===== config.mk =====
export PLATFORM = ihp-sg13g2
export DESIGN_NAME = instr_loader_flat
export DESIGN_NICKNAME = d
export VERILOG_FILES = /design/src/rtl/instr_loader_if.sv /design/src/rtl/instr_loader.sv /design/src/flat_wrapper.sv
export SDC_FILE = /design/constraint.sdc
export NUM_CORES = 1
export LEC_CHECK = 0
export BUFFER_PORTS_ARGS = -buffer_cell sg13g2_buf_1
export CAP_MARGIN = 40
export CORE_ASPECT_RATIO = 1.1
export CORE_MARGIN = 20
export CORE_UTILIZATION = 49
export CTS_CLUSTER_DIAMETER = 30
export CTS_CLUSTER_SIZE = 6
export DETAILED_ROUTE_END_ITERATION = 7
export GPL_ROUTABILITY_DRIVEN = 0
export MAX_ROUTING_LAYER = Metal4
export PLACE_DENSITY = 0.78
export SYNTH_ARGS = -nofsm -noshare
export SYNTH_HDL_FRONTEND = slang
export SYNTH_SLANG_ARGS = --single-unit

===== constraint.sdc =====
create_clock -name clk -period 1.36 [get_ports clk]
set_clock_uncertainty 0.05 [all_clocks]
set_input_delay 0.068 -clock clk [delete_from_list [all_inputs] [get_ports clk]]
set_output_delay 0.068 -clock clk [all_outputs]
set_load 0.05 [all_outputs]

===== src/rtl/instr_loader_if.sv =====
// Host byte-stream handshake plus the instruction-memory write port of the loader.
// The host side uses master; the loader uses slave.
interface instr_loader_if #(
  parameter int ADDR_W = 8
);
  logic              byte_valid;
  logic [7:0]        byte_data;
  logic              byte_ready;
  logic              imem_we;
  logic [ADDR_W-1:0] imem_addr;
  logic [31:0]       imem_wdata;

  modport master (
    output byte_valid, byte_data,
    input  byte_ready, imem_we, imem_addr, imem_wdata
  );

  modport slave (
    input  byte_valid, byte_data,
    output byte_ready, imem_we, imem_addr, imem_wdata
  );
endinterface


===== src/rtl/instr_loader.sv =====
// Packs a host byte stream little-endian into 32-bit words, writes them to instruction memory
// from word 0 upward, and flags the first word the core's decoder cannot execute.
module instr_loader #(
  parameter int ADDR_W    = 8,
  parameter int MAX_WORDS = 256
) (
  input  logic              clk,
  input  logic              reset,
  input  logic              start,
  instr_loader_if.slave     bus,
  output logic [ADDR_W:0]   word_count,
  output logic              busy,
  output logic              done,
  output logic              illegal,
  output logic [ADDR_W-1:0] illegal_addr
);

  typedef enum logic [1:0] {IDLE, RECV, WRITE, DONE} state_t;

  localparam logic [ADDR_W:0] LAST_COUNT = (ADDR_W + 1)'(MAX_WORDS);

  state_t      state;
  state_t      next_state;
  logic [1:0]  lane;
  logic [31:0] word;
  logic        accept;
  logic        write_en;
  logic        load_start;

  // Mirrors the opcode/funct3 combinations the control decoder implements.
  function automatic logic is_legal(input logic [6:0] opcode, input logic [2:0] funct3);
    logic ok;
    ok = 1'b0;
    case (opcode)
      7'b0110011: ok = (funct3 == 3'b000) || (funct3 == 3'b010) ||
                       (funct3 == 3'b111) || (funct3 == 3'b101);
      7'b0010011: ok = (funct3 == 3'b010) || (funct3 == 3'b111) || (funct3 == 3'b000);
      7'b0100011: ok = (funct3 == 3'b010);
      7'b0011011: ok = 1'b1;
      7'b0001011: ok = 1'b1;
      default:    ok = 1'b0;
    endcase
    return ok;
  endfunction

  always_ff @(posedge clk or posedge reset) begin
    if (reset) begin
      state <= IDLE;
    end else begin
      state <= next_state;
    end
  end

  always_comb begin
    next_state     = state;
    bus.byte_ready = 1'b0;
    bus.imem_we    = 1'b0;
    bus.imem_addr  = '0;
    bus.imem_wdata = '0;
    busy           = 1'b0;
    done           = 1'b0;
    accept         = 1'b0;
    write_en       = 1'b0;
    load_start     = 1'b0;
    case (state)
      IDLE: begin
        if (start) begin
          next_state = RECV;
          load_start = 1'b1;
        end
      end
      RECV: begin
        busy           = 1'b1;
        bus.byte_ready = 1'b1;
        accept         = bus.byte_valid;
        if (accept && (lane == 2'd3)) begin
          next_state = WRITE;
        end
      end
      WRITE: begin
        busy = 1'b1;
        // An all-zero word is the end-of-program marker and is never stored.
        if (word == 32'h0000_0000) begin
          next_state = DONE;
        end else begin
          write_en       = 1'b1;
          bus.imem_we    = 1'b1;
          bus.imem_addr  = word_count[ADDR_W-1:0];
          bus.imem_wdata = word;
          next_state     = ((word_count + 1'b1) == LAST_COUNT) ? DONE : RECV;
        end
      end
      DONE: begin
        done = 1'b1;
        if (start) begin
          next_state = RECV;
          load_start = 1'b1;
        end
      end
      default: next_state = IDLE;
    endcase
  end

  // The 2-bit lane index wraps to 0 after the 4th byte, so RECV always resumes at lane 0.
  always_ff @(posedge clk or posedge reset) begin
    if (reset) begin
      lane         <= '0;
      word         <= '0;
      word_count   <= '0;
      illegal      <= 1'b0;
      illegal_addr <= '0;
    end else begin
      if (load_start) begin
        lane         <= '0;
        word         <= '0;
        word_count   <= '0;
        illegal      <= 1'b0;
        illegal_addr <= '0;
      end
      if (accept) begin
        word[{lane, 3'b000} +: 8] <= bus.byte_data;
        lane                      <= lane + 2'd1;
      end
      if (write_en) begin
        word_count <= word_count + 1'b1;
        if (!is_legal(word[6:0], word[14:12]) && !illegal) begin
          illegal      <= 1'b1;
          illegal_addr <= word_count[ADDR_W-1:0];
        end
      end
    end
  end

endmodule


===== src/flat_wrapper.sv =====
// flat-port wrapper written by rule: the top's interface ports become plain ports
module instr_loader_flat 
#(
  parameter int ADDR_W    = 8,
  parameter int MAX_WORDS = 256
)
  (clk, reset, start, word_count, busy, done, illegal, illegal_addr, bus_byte_valid, bus_byte_data, bus_byte_ready, bus_imem_we, bus_imem_addr, bus_imem_wdata);
  instr_loader_if #(.ADDR_W(ADDR_W)) bus_i ();
  input  logic clk;
  input  logic reset;
  input  logic start;
  output logic [ADDR_W:0] word_count;
  output logic busy;
  output logic done;
  output logic illegal;
  output logic [ADDR_W-1:0] illegal_addr;
  input wire logic [$bits(bus_i.byte_valid)-1:0] bus_byte_valid;
  input wire logic [$bits(bus_i.byte_data)-1:0] bus_byte_data;
  output wire logic [$bits(bus_i.byte_ready)-1:0] bus_byte_ready;
  output wire logic [$bits(bus_i.imem_we)-1:0] bus_imem_we;
  output wire logic [$bits(bus_i.imem_addr)-1:0] bus_imem_addr;
  output wire logic [$bits(bus_i.imem_wdata)-1:0] bus_imem_wdata;
  assign bus_i.byte_valid = bus_byte_valid;
  assign bus_i.byte_data = bus_byte_data;
  assign bus_byte_ready = bus_i.byte_ready;
  assign bus_imem_we = bus_i.imem_we;
  assign bus_imem_addr = bus_i.imem_addr;
  assign bus_imem_wdata = bus_i.imem_wdata;
  instr_loader #(.ADDR_W(ADDR_W), .MAX_WORDS(MAX_WORDS)) u_core (.clk(clk), .reset(reset), .start(start), .bus(bus_i), .word_count(word_count), .busy(busy), .done(done), .illegal(illegal), .illegal_addr(illegal_addr));
endmodule

==> Word-level counts from Yosys, hierarchy flattened <==
Index checks and enable logic that the tools add are counted.
{ "word_totals": {"reg_bits": 54, "inputBits": 12, "word_cells": 76, "out_inout_bits": 62} }
{ "op_classes": {"mux": 32, "n_eq_ne": 15, "n_addsub": 3, "n_reduce_logical": 18, "n_shift": 2} }
{ "op_table": {"columns": ["operator", "count"], "rows": [
  ["$mux W32", 4],
  ["$mux W8", 5],
  ["$bwmux W32", 1],
  ["$logic_not A32 Y1", 1],
  ["$shift A8 B7 Y32 const A", 1],
  ["$shiftx A8 B7 Y32", 1],
  ["$mux W9", 2],
  ["$eq A7 B5 Y1 const B", 2],
  ["$eq A7 B6 Y1 const B", 2],
  ["$mux W1", 12],
  ["$mux W2", 6],
  ["$add A9 B1 Y9 const B", 1],
  ["$eq A9 B9 Y1 const B", 1],
  ["$eq A7 B4 Y1 const B", 1],
  ["$neg A5 Y7", 1],
  ["$eq A2 B2 Y1 const B", 3],
  ["$eq A3 B3 Y1 const B", 2],
  ["$pmux W2 S3", 1],
  ["$reduce_or A2 Y1", 3],
  ["$logic_or A1 B1 Y1", 5],
  ["$ne A2 B1 Y1 const B", 2],
  ["$pmux W1 S4", 1],
  ["$reduce_bool A2 Y1", 2],
  ["$eq A3 B2 Y1 const B", 1],
  ["7 further kinds", 9]
]} }

==> Depth between registers and ports, before layout <==
Gate-level depths: netlist of the first run.
{ "logic_depth": {"depth_word": 10, "ltp_mapped": 7, "depth_no_buf": 5} }

==> Worst setup path after synthesis of the first run <==
Ideal clock, no wire load.
{ "synth_timing": {"kind": "reg2out", "start": "register u_core.word[14]", "end": "output port bus_imem_addr[0]", "path_buffers": 1, "slack_ns": 0.036, "t_arrival_ns": 1.206, "path_stages_with_launch": 7, "required_ns": 1.242, "cell_sequence": "dfrbpq_1 nor4_2 nand4_1 o21ai_1 buf_8 inv_2 and2_1"} }
{ "synth_between": {"elab_chain_len": 3} }
{ "synth_rtl": {"columns": ["item", "line_no", "source"], "rows": [
  ["start: declaration", "instr_loader.sv:25", "logic [31:0] word;"],
  ["start signal: indexed assignment", "instr_loader.sv:121", "word[{lane, 3'b000} +: 8] <= bus.byte_data;"],
  ["$logic_not A32 Y1", "instr_loader.sv:83", "if (word == 32'h0000_0000) begin"],
  ["$mux W8", "instr_loader.sv:83", null],
  ["$mux W8", "instr_loader.sv:65", "case (state)"],
  ["end: declaration", "flat_wrapper.sv:21", "output wire logic [$bits(bus_i.imem_addr)-1:0] bus_imem_addr;"]
]} }
No other way between the ends.

==> Worst setup path in the final report of the first run <==
{ "layout_timing": {"start": "register u_core.word[14]", "end": "output port bus_imem_addr[5]"} }
The elaborated chain is that of the path after synthesis.

==> results of run 1 <==
## synth_stat cells
library cell  count  share of area, %
nand2_1          61               8.7
and2_1           54               9.6
dfrbpq_1         54                52
o21ai_1          35               6.2
buf_1            13               1.9
inv_1            12               1.3
nand3_1          12               2.1
mux2_1           11               3.9
a21o_1           10               2.5
nor4_1            9               1.9
nand2b_1          8               1.4
nor2_1            7               1.0
a21oi_1           6               1.1
nand4_1           4              0.85
or2_1             4              0.71
buf_2             3              0.53
nor3_1            3              0.53
buf_8             2              0.93
nand3b_1          2              0.50
nor3_2            2              0.64
a22oi_1           1              0.21
and4_1            1              0.28
inv_2             1              0.14
nor2b_1           1              0.18
nor4_2            1              0.43
or3_1             1              0.25
or4_1             1              0.28
## final cells by class
type                            count  share of cell area [%]
Multi-Input combinational cell    234                    34.6
Inverter                           13                    1.11
Timing Repair Buffer              154                    21.7
Clock inverter                      2                   0.166
Sequential cell                    54                    40.4
Clock buffer                        9                    1.99
## metal layers
metal / wire length (microns) / track usage, %
Metal2: 6150 / 20.8
Metal3: 4690 / 11.2
Metal4: 539 / 0
Metal5: 0 / -
## report_power, final
group / total (mW) / internal [mW] / switching [mW]
clock network: 0.576 / 0.249 / 0.328
logic: 1.49 / 0.593 / 0.894
registers: 3.06 / 2.84 / 0.217
total: 5.12 / 3.69 / 1.44
## how the worst min path moves through the flow
stage,slack (ns),to,startpoint
after floorplan,0.11,u_core.word[0]$_DFF_PP0_,bus_byte_data[0]
after global placement,0.22,u_core.word[21]$_DFF_PP0_,bus_byte_data[5]
after detailed placement,0.23,u_core.word[15]$_DFF_PP0_,bus_byte_data[7]
after CTS,0.007,u_core.word[22]$_DFF_PP0_,bus_byte_data[6]
after global routing,0.004,u_core.word[22]$_DFF_PP0_,bus_byte_data[6]
final,0.02,u_core.word[20]$_DFF_PP0_,bus_byte_data[4]
## critical path, stage by stage, from the launching register on
cell      delay, ns
dfrbpq_2       0.19
nor4_2         0.18
nand4_1        0.19
buf_2          0.13
o21ai_1        0.10
buf_2          0.11
inv_2          0.03
buf_4          0.08
and2_1         0.09
buf_8          0.09
## cells in the final DEF, fill, tap and decap left out
| master | Yosys | final |
|---|---|---|
| nand4_1 | 4 | 4 |
| buf_4 | 0 | 12 |
| or2_1 | 4 | 4 |
| a21o_1 | 10 | 10 |
| dfrbpq_1 | 54 | 52 |
| inv_1 | 12 | 14 |
| buf_1 | 13 | 99 |
| a21oi_1 | 6 | 6 |
| nor4_1 | 9 | 5 |
| dfrbpq_2 | 0 | 2 |
| nor2b_2 | 0 | 1 |
| buf_8 | 2 | 12 |
| nand3_1 | 12 | 12 |
| buf_2 | 3 | 38 |
| o21ai_1 | 35 | 35 |
| or3_1 | 1 | 1 |
| nor3_2 | 2 | 2 |
| nor3_1 | 3 | 3 |
| nor2_1 | 7 | 7 |
| and4_1 | 1 | 1 |
| or4_1 | 1 | 1 |
| mux2_1 | 11 | 11 |
| nand2b_1 | 8 | 7 |
| nand3b_1 | 2 | 2 |
| and2_2 | 0 | 1 |
| inv_2 | 1 | 1 |
| nand2b_2 | 0 | 1 |
| and2_1 | 54 | 53 |
| a22oi_1 | 1 | 1 |
| nor4_2 | 1 | 5 |
| nand2_1 | 61 | 61 |
| dlygate4sd3_1 | 0 | 2 |
## flip-flops by register name, indices dropped and copies added (netlist names)
register	flops
u_core.lane	2
u_core.word_count	9
u_core.illegal_addr	8
u_core.illegal	1
u_core.word	32
u_core.state	2
## cell families after synthesis
group / Yosys count / share of synthesized area, %
DFF: 54 / 51.9
buffers and inverters: 31 / 4.73
and+or+nand+nor: 171 / 29.4
AOI/OAI and AO/OA: 52 / 10.0
muxes: 11 / 3.92
## timing repair
action,CTS,global route
setup buffers,4,4
endpoints found under the hold margin,7,0
hold buffers,2,0
gates resized for setup,27,14
setup endpoints to repair,47,63
pin swaps,3,7
==> results.yml, run 1 <==
status:
  status: "complete, but fails checks"
  violations: "negative setup slack"
synth:
  synth_cell_types: 27
  yosys_warnings: 1
  ys_ff_latch: 54
  syn_area_per_cell_sq_um: 16.0
  yosysSeqAreaShare_pct: 51.9
  syn_area_sq_mm: 0.00510
  synth_cells: 319
  synth_nets: 331
setup_path:
  reg2reg_to: "u_core.word_count[2]$_DFFE_PP0P_"
  r2r_slack_ns: -0.14
  endpoint: "bus_imem_addr[5]"
  reg2regPathDepth: 9
  r2r_start: "u_core.word[14]$_DFF_PP0_"
  worst_ep_required_time_ns: 1.24
  cp_max_fo: 5
  worstSetupStartpointType: "flop"
  path_class: "reg2out"
  crit_path_start: "u_core.word[14]$_DFF_PP0_"
  cp-end-kind: "primary output"
  arrival_ns: 1.43
global_routing:
  antenna_found_initial: 0
  grt_pass1_wl_microns: 17400
  grt.total_usage_pct: 10.7
  grt-ovfl-total: 0
  grt_pass1_vias: 2560
  grt_max_degree: 9
sta:
  period_needed_ns: 1.54
  post-route-period-util_pct: 114
  max_freq_mhz: 647
  worst_slew_pin_slew_ns: 0.233
  drv_fanout: 0
  rsz0062_at_grt: "yes"
  whs_ns: 0.0174
  slew_headroom_pct: 90.7
  final-setup-viol-count: 26
  fin_ws_ns: -0.185
  tns_ns: -3.36
  slew_viol_final: 0
  final_hold_viol_count: 0
clocking:
  cts_inserted_buffers: 9
  cts.sinks: 54
  cts_tree: "built"
  cts_max_level: 3
  cts-root-buf: "buf_4"
  insertion_delay_ns: 0.24
  cts.clk_slew.worst_paths_ns: 0.05
  clk_path_buf_depth: 2
placement:
  place_inst: 446
  place_area_sq_mm: 0.00620
  numPortBuffers: 73
  place_ws_ns: -0.129
  dp_hpwl_microns: 9010
floorplanning:
  fp.dieW_microns: 137
  taps: 0
  num_rows: 27
  num_io_pins: 74
  initial_core_util_pct: 51.5
  core_sq_mm: 0.00990
  fp.dieH_microns: 147
  dieArea_sq_mm: 0.0202
routing:
  wl_per_cell_microns: 24.4
  drc_errors: 0
  drtIter0Drc: 112
  ant_nets: 0
  via_per_inst: 5.70
  drt-total-wl_microns: 11400
  vias: 2656
  dr.pass1.iters: 4
finish:
  design_area_sq_mm: 0.00655
  final-instance-count-excl-fill: 466
  nNetsFinal: 478
  seqCellArea_sq_mm: 0.00265
  area_delta_synth_final_pct: 28.5
  diodes: 0
  multiInputGateArea_sq_mm: 0.00226
  drive_gt1_share_pct: 16.1
  nFillCells: 518
  fin_util_pct: 66.2
power_and_ir_drop:
  finalPower_mw: 5.12
  p_leak_nw: 245
  ir_worst_vdd_v: 0.00740
  p_per_area_mw_per_mm2: 782
worst_hold_path:
  hold_depth: 3
  hold_path_class: "in2reg"
job:
  drv_cap: 0
(Power assumes the default switching activity.)
==> run 2, diff against run 1 <==
--- a/config.mk
+++ b/config.mk
@@ -7,7 +7,6 @@
 export LEC_CHECK = 0
 export BUFFER_PORTS_ARGS = -buffer_cell sg13g2_buf_1
 export CAP_MARGIN = 40
-export CORE_ASPECT_RATIO = 1.1
 export CORE_MARGIN = 20
 export CORE_UTILIZATION = 49
 export CTS_CLUSTER_DIAMETER = 30
@@ -16,6 +15,8 @@
 export GPL_ROUTABILITY_DRIVEN = 0
 export MAX_ROUTING_LAYER = Metal4
 export PLACE_DENSITY = 0.78
+export REMOVE_ABC_BUFFERS = 1
+export SKIP_CTS_REPAIR_TIMING = 1
 export SYNTH_ARGS = -nofsm -noshare
 export SYNTH_HDL_FRONTEND = slang
 export SYNTH_SLANG_ARGS = --single-unit
==> run 2 against run 1 <==
  * The run still ends with negative setup slack unresolved
  * First-iteration DRC count is 28% higher
  * Maximum frequency is 2.4% higher
  * Register-to-register slack better by 0.03 ns
  * Non-clock buffer count fell by 4
  * Worst setup slack better by 0.036 ns
  * Sequential power increased by 1%
  * Global-route usage down 0.15 points
  * Sequential share of layout area down 1.2 points
  * Combinational power hardly changed
  * Clock power rose by 0.9%
  * Largest cell class unchanged
  * Highest routed layer unchanged
==> results.yml, run 2 (synthesis results as in run 1) <==
routing:
  ant_nets: 0
  wl_metal2_microns: 6280
  wl_per_cell_microns: 24.3
  drt-total-wl_microns: 11200
  dr.pass1.iters: 4
  drc_errors: 0
  metal3_length_microns: 4710
  via_per_inst: 5.64
  vias: 2605
  dr_wl_metal4_microns: 246
  drtIter0Drc: 143
floorplanning:
  dieArea_sq_mm: 0.0202
  fp.dieW_microns: 142
  num_io_pins: 74
  num_rows: 26
  core_sq_mm: 0.0100
  taps: 0
  initial_core_util_pct: 51.0
  fp.dieH_microns: 142
sta:
  final-setup-viol-count: 18
  final_hold_viol_count: 0
  slew_viol_final: 0
  post-route-period-util_pct: 111
  max_freq_mhz: 663
  tns_ns: -1.68
  period_needed_ns: 1.51
  drv_fanout: 0
  worst_slew_pin_slew_ns: 0.325
  rsz0062_at_grt: "yes"
  slew_headroom_pct: 87.0
  fin_ws_ns: -0.148
finish:
  largest_reg_flops: 32
  drive_gt1_share_pct: 16.9
  diodes: 0
  layout_common_cells: "buf_1 (94), nand2_1 (61), and2_1 (53)"
  nFillCells: 499
  regMostFlops: "u_core.word"
  fin_util_pct: 67.7
  reg_top3: "u_core.word: 32 flops, u_core.word_count: 9 flops, u_core.illegal_addr: 8 flops"
  nNetsFinal: 474
  seqCellArea_sq_mm: 0.00265
  area_delta_synth_final_pct: 32.8
  layout_commonest_cell: "buf_1"
  multiInputGateArea_sq_mm: 0.00230
setup_path:
  cp-end-kind: "primary output"
  worst_path_max_delay_cell: "dfrbpq_1"
  reg2regPathDepth: 9
  crit_chain: "nor4_2 > nand4_1 > buf_2 > o21ai_1 > buf_2 > inv_4 > buf_2 > and2_1 > buf_8"
  crit_path_frequent_cell: "buf_2"
  cp_max_fo: 3
  slowest_delay_ns: 0.20
  arrival_ns: 1.39
  worstSetupStartpointType: "flop"
  path_class: "reg2out"
  worst_ep_required_time_ns: 1.24
placement:
  numPortBuffers: 73
  dp_hpwl_microns: 8840
clocking:
  cts.clk_slew.worst_paths_ns: 0.05
  cts-root-buf: "buf_4"
  insertion_delay_ns: 0.23
  cts.sinks: 54
  cts_inserted_buffers: 9
  clk_path_buf_depth: 2
  cts_tree: "built"
  cts_max_level: 3
status:
  violations: "negative setup slack"
  status: "complete, but fails checks"
power_and_ir_drop:
  switching_power_mw: 1.46
  swShare_pct: 28.2
  comb_power_share_pct: 28.8
  finalPower_mw: 5.17
  clkPwrFrac_pct: 11.2
  p_leak_nw: 248
  ir_worst_vdd_v: 0.00772
  seq_power_share_pct: 59.9
  p_per_area_mw_per_mm2: 764
  p_int_mw: 3.71
job:
  drv_cap: 0
global_routing:
  grt_max_degree: 9
  grt_pass1_wl_microns: 17200
  grt_pass1_vias: 2640
  grt.total_usage_pct: 10.6
  grt-ovfl-total: 0
  antenna_found_initial: 0
worst_hold_path:
  hold_depth: 3
  hold_path_class: "in2reg"
## run 2: changes by cell type in the layout (fill, tap and decap cells not counted), moves of 2 or more
cell	before	now
nor4_1	5	2
nor4_2	5	8
dlygate4sd3_1	2	5
dfrbpq_2	2	4
buf_1	99	94
buf_8	12	22
dfrbpq_1	52	50
buf_2	38	25
## run 2: metrics by stage
step | std cells | worst slack [ns] | area [sq um] | hold slack, ns
after floorplan | 301 | -0.541 | 4930 | 0.114
after global routing | 462 | -0.234 | 6770 | 0.00336
after global placement | 439 | 0.0174 | 6280 | 0.220
after detailed placement | 439 | -0.0608 | 6280 | 0.224
final | 462 | -0.148 | 6770 | 0.0100
after CTS | 450 | -0.270 | 6420 | -0.0265
## run 2: path summary, 6_finish.rpt
kind | start | to | slack [ns]
setup / recovery | u_core.word[0]$_DFF_PP0_ | bus_imem_addr[3] | -0.15
hold reg to reg | u_core.word[17]$_DFF_PP0_ | u_core.word[17]$_DFF_PP0_ | 0.27
min in group asynchronous | reset | u_core.illegal_addr[4]$_DFF_PP0_ | 0.13
max in group asynchronous | reset | u_core.word[28]$_DFF_PP0_ | 0.69
hold / removal | bus_byte_data[2] | u_core.word[18]$_DFF_PP0_ | 0.01
setup reg to reg | u_core.word[0]$_DFF_PP0_ | u_core.word_count[5]$_DFFE_PP0P_ | -0.11
## run 2: worst max-delay path, delay by kind of cell, from the launching register on
family	cells	cell delay [ns]
flops	1	0.20
simple gates	3	0.42
buf+inv	5	0.44
compound gates	1	0.09
## run 2: area by class of cell
class                   count  area share (%)
flip-flops and latches     54            39.2
multi-input cells         234            34.0
repair buffers            150            23.6
clock buffers               9            1.93
inverters                  13            1.13
clock inverters             2           0.161
## run 2: power groups by stage
stage / clock network, mW / registers [mW] / logic (mW)
2_1_floorplan: 0 / 3.13 / 0.771
3_3_place_gp: 0 / 3.06 / 1.35
3_5_place_dp: 0 / 3.08 / 1.39
4_1_cts: 0.590 / 3.05 / 1.40
5_1_grt: 0.641 / 3.14 / 1.65
6_report: 0.581 / 3.10 / 1.49
## run 2: routing by layer
metal   share of wire, %  vias up  global-route usage, %
Metal5                 0        -                      -
Metal4               2.2        0                      0
Metal3                42       37                   11.0
Metal2                56     1178                   20.6
Metal1                 -     1390                      -
==> run 3, diff against run 2 <==
--- a/config.mk
+++ b/config.mk
@@ -14,7 +14,7 @@
 export DETAILED_ROUTE_END_ITERATION = 7
 export GPL_ROUTABILITY_DRIVEN = 0
 export MAX_ROUTING_LAYER = Metal4
-export PLACE_DENSITY = 0.78
+export PLACE_DENSITY = 0.9
 export REMOVE_ABC_BUFFERS = 1
 export SKIP_CTS_REPAIR_TIMING = 1
 export SYNTH_ARGS = -nofsm -noshare
==> run 3 against run 2 <==
  * The flow still finishes with violations (negative setup slack)
  * First-iteration DRC count rose by 56%
  * Sequential share of layout area rose by 0.73 points
  * Wire length increased by 13%
  * Critical path depth shrank 1
  * Hold slack better by 0.012 ns
  * Largest cell class unchanged
  * Largest power group unchanged
  * Highest routed layer unchanged
==> results.yml, run 3 (synthesis results as in run 1) <==
finish:
  layout_commonest_cell: "buf_1"
  regMostFlops: "u_core.word"
  area_delta_synth_final_pct: 30.6
  design_area_sq_mm: 0.00666
  nFillCells: 457
  drive_gt1_share_pct: 16.1
  nNetsFinal: 479
  diodes: 0
  largest_reg_flops: 32
  reg_top3: "u_core.word: 32 flops, u_core.word_count: 9 flops, u_core.illegal_addr: 8 flops"
  layout_common_cells: "buf_1 (106), nand2_1 (61), and2_1 (50)"
  fin_util_pct: 66.5
  seqCellArea_sq_mm: 0.00266
  multiInputGateArea_sq_mm: 0.00229
routing:
  drtIter0Drc: 223
  via_per_inst: 6.18
  wl_per_cell_microns: 27.2
  drc_errors: 0
  vias: 2884
  dr.pass1.iters: 4
  drt-total-wl_microns: 12700
  ant_nets: 0
floorplanning:
  dieArea_sq_mm: 0.0202
  taps: 0
  core_sq_mm: 0.0100
  fp.dieW_microns: 142
  fp.dieH_microns: 142
  initial_core_util_pct: 51.0
  num_io_pins: 74
  num_rows: 26
sta:
  rsz0062_at_grt: "yes"
  max_freq_mhz: 645
  slew_headroom_pct: 89.3
  post-route-period-util_pct: 114
  period_needed_ns: 1.55
  final-setup-viol-count: 14
  worst_slew_pin_slew_ns: 0.268
  final_hold_viol_count: 0
  slew_viol_final: 0
  fin_ws_ns: -0.190
  drv_fanout: 0
  whs_ns: 0.0219
global_routing:
  grt.total_usage_pct: 11.1
  grt_pass1_wl_microns: 18000
  antenna_found_initial: 0
  grt_max_degree: 9
  grt-ovfl-total: 0
  grt_pass1_vias: 2714
clocking:
  cts.sinks: 54
  cts_max_level: 3
  cts.clk_slew.worst_paths_ns: 0.05
  cts_tree: "built"
  clk_path_buf_depth: 2
  cts_inserted_buffers: 9
  cts-root-buf: "buf_4"
  insertion_delay_ns: 0.23
power_and_ir_drop:
  ir_worst_vdd_v: 0.00809
  comb_power_share_pct: 30.4
  finalPower_mw: 5.31
  p_int_mw: 3.75
  clkPwrFrac_pct: 11.1
  swShare_pct: 29.4
  switching_power_mw: 1.56
  p_per_area_mw_per_mm2: 798
  seq_power_share_pct: 58.6
  p_leak_nw: 261
placement:
  place_ws_ns: -0.0266
  numPortBuffers: 73
  dp_hpwl_microns: 9380
  place_area_sq_mm: 0.00620
status:
  violations: "negative setup slack"
  status: "complete, but fails checks"
setup_path:
  slowest_delay_ns: 0.22
  crit_chain: "nor4_2 > nand4_1 > o21ai_1 > buf_4 > inv_4 > buf_8 > and2_2 > buf_8"
  cp-end-kind: "primary output"
  worst_path_max_delay_cell: "dfrbpq_1"
  path_class: "reg2out"
  arrival_ns: 1.43
  crit_path_frequent_cell: "buf_8"
  worstSetupStartpointType: "flop"
  worst_ep_required_time_ns: 1.24
  cp_max_fo: 4
worst_hold_path:
  hold_path_class: "in2reg"
job:
  drv_cap: 0
run 3: critical path, delay by kind of cell, from the launching register on:
kind / cells / cell delay, ns
and+or+nand+nor: 3 / 0.45
buffers and inverters: 4 / 0.35
DFF: 1 / 0.22
AOI/OAI and AO/OA: 1 / 0.18
run 3: final cells by class:
type,count,share of cell area (%)
Sequential cell,54,39.9
Multi-Input combinational cell,234,34.4
Timing Repair Buffer,155,22.4
Clock buffer,9,1.96
Inverter,13,1.15
Clock inverter,2,0.164
run 3: stage by stage:
stage          std cells  TNS [ns]
2_1_floorplan        301    -17.67
3_3_place_gp         446         0
3_5_place_dp         446    -0.136
4_1_cts              457     -4.20
5_1_grt              467     -3.26
6_report             467     -1.96
run 3: power by group through the flow:
stage | sequential [mW] | clock, mW | combinational [mW]
6_report | 3.11 | 0.588 | 1.61
5_1_grt | 3.14 | 0.629 | 1.75
4_1_cts | 3.04 | 0.582 | 1.49
3_5_place_dp | 3.07 | 0 | 1.48
3_3_place_gp | 3.04 | 0 | 1.41
2_1_floorplan | 3.13 | 0 | 0.771
run 3: path summary, 6_finish.rpt:
path / cells past startpoint / end / slack, ns / start
worst max register to register: 8 / u_core.word_count[7]$_DFFE_PP0P_ / -0.16 / u_core.word[18]$_DFF_PP0_
worst min-delay path: 3 / u_core.word[6]$_DFF_PP0_ / 0.02 / bus_byte_data[6]
min in group asynchronous: 2 / u_core.word_count[2]$_DFFE_PP0P_ / 0.13 / reset
worst max-delay path: 8 / bus_imem_addr[7] / -0.19 / u_core.word[18]$_DFF_PP0_
worst min register to register: 2 / u_core.illegal$_DFF_PP0_ / 0.27 / u_core.illegal$_DFF_PP0_
max in group asynchronous: 4 / u_core.word[31]$_DFF_PP0_ / 0.69 / reset
run 3: layer usage:
metal / vias up / global-route usage [%] / wire length [microns]
Metal5: - / - / 0
Metal4: 0 / 0.141 / 768
Metal3: 142 / 11.1 / 5020
Metal2: 1342 / 22.0 / 6930
Metal1: 1400 / - / -
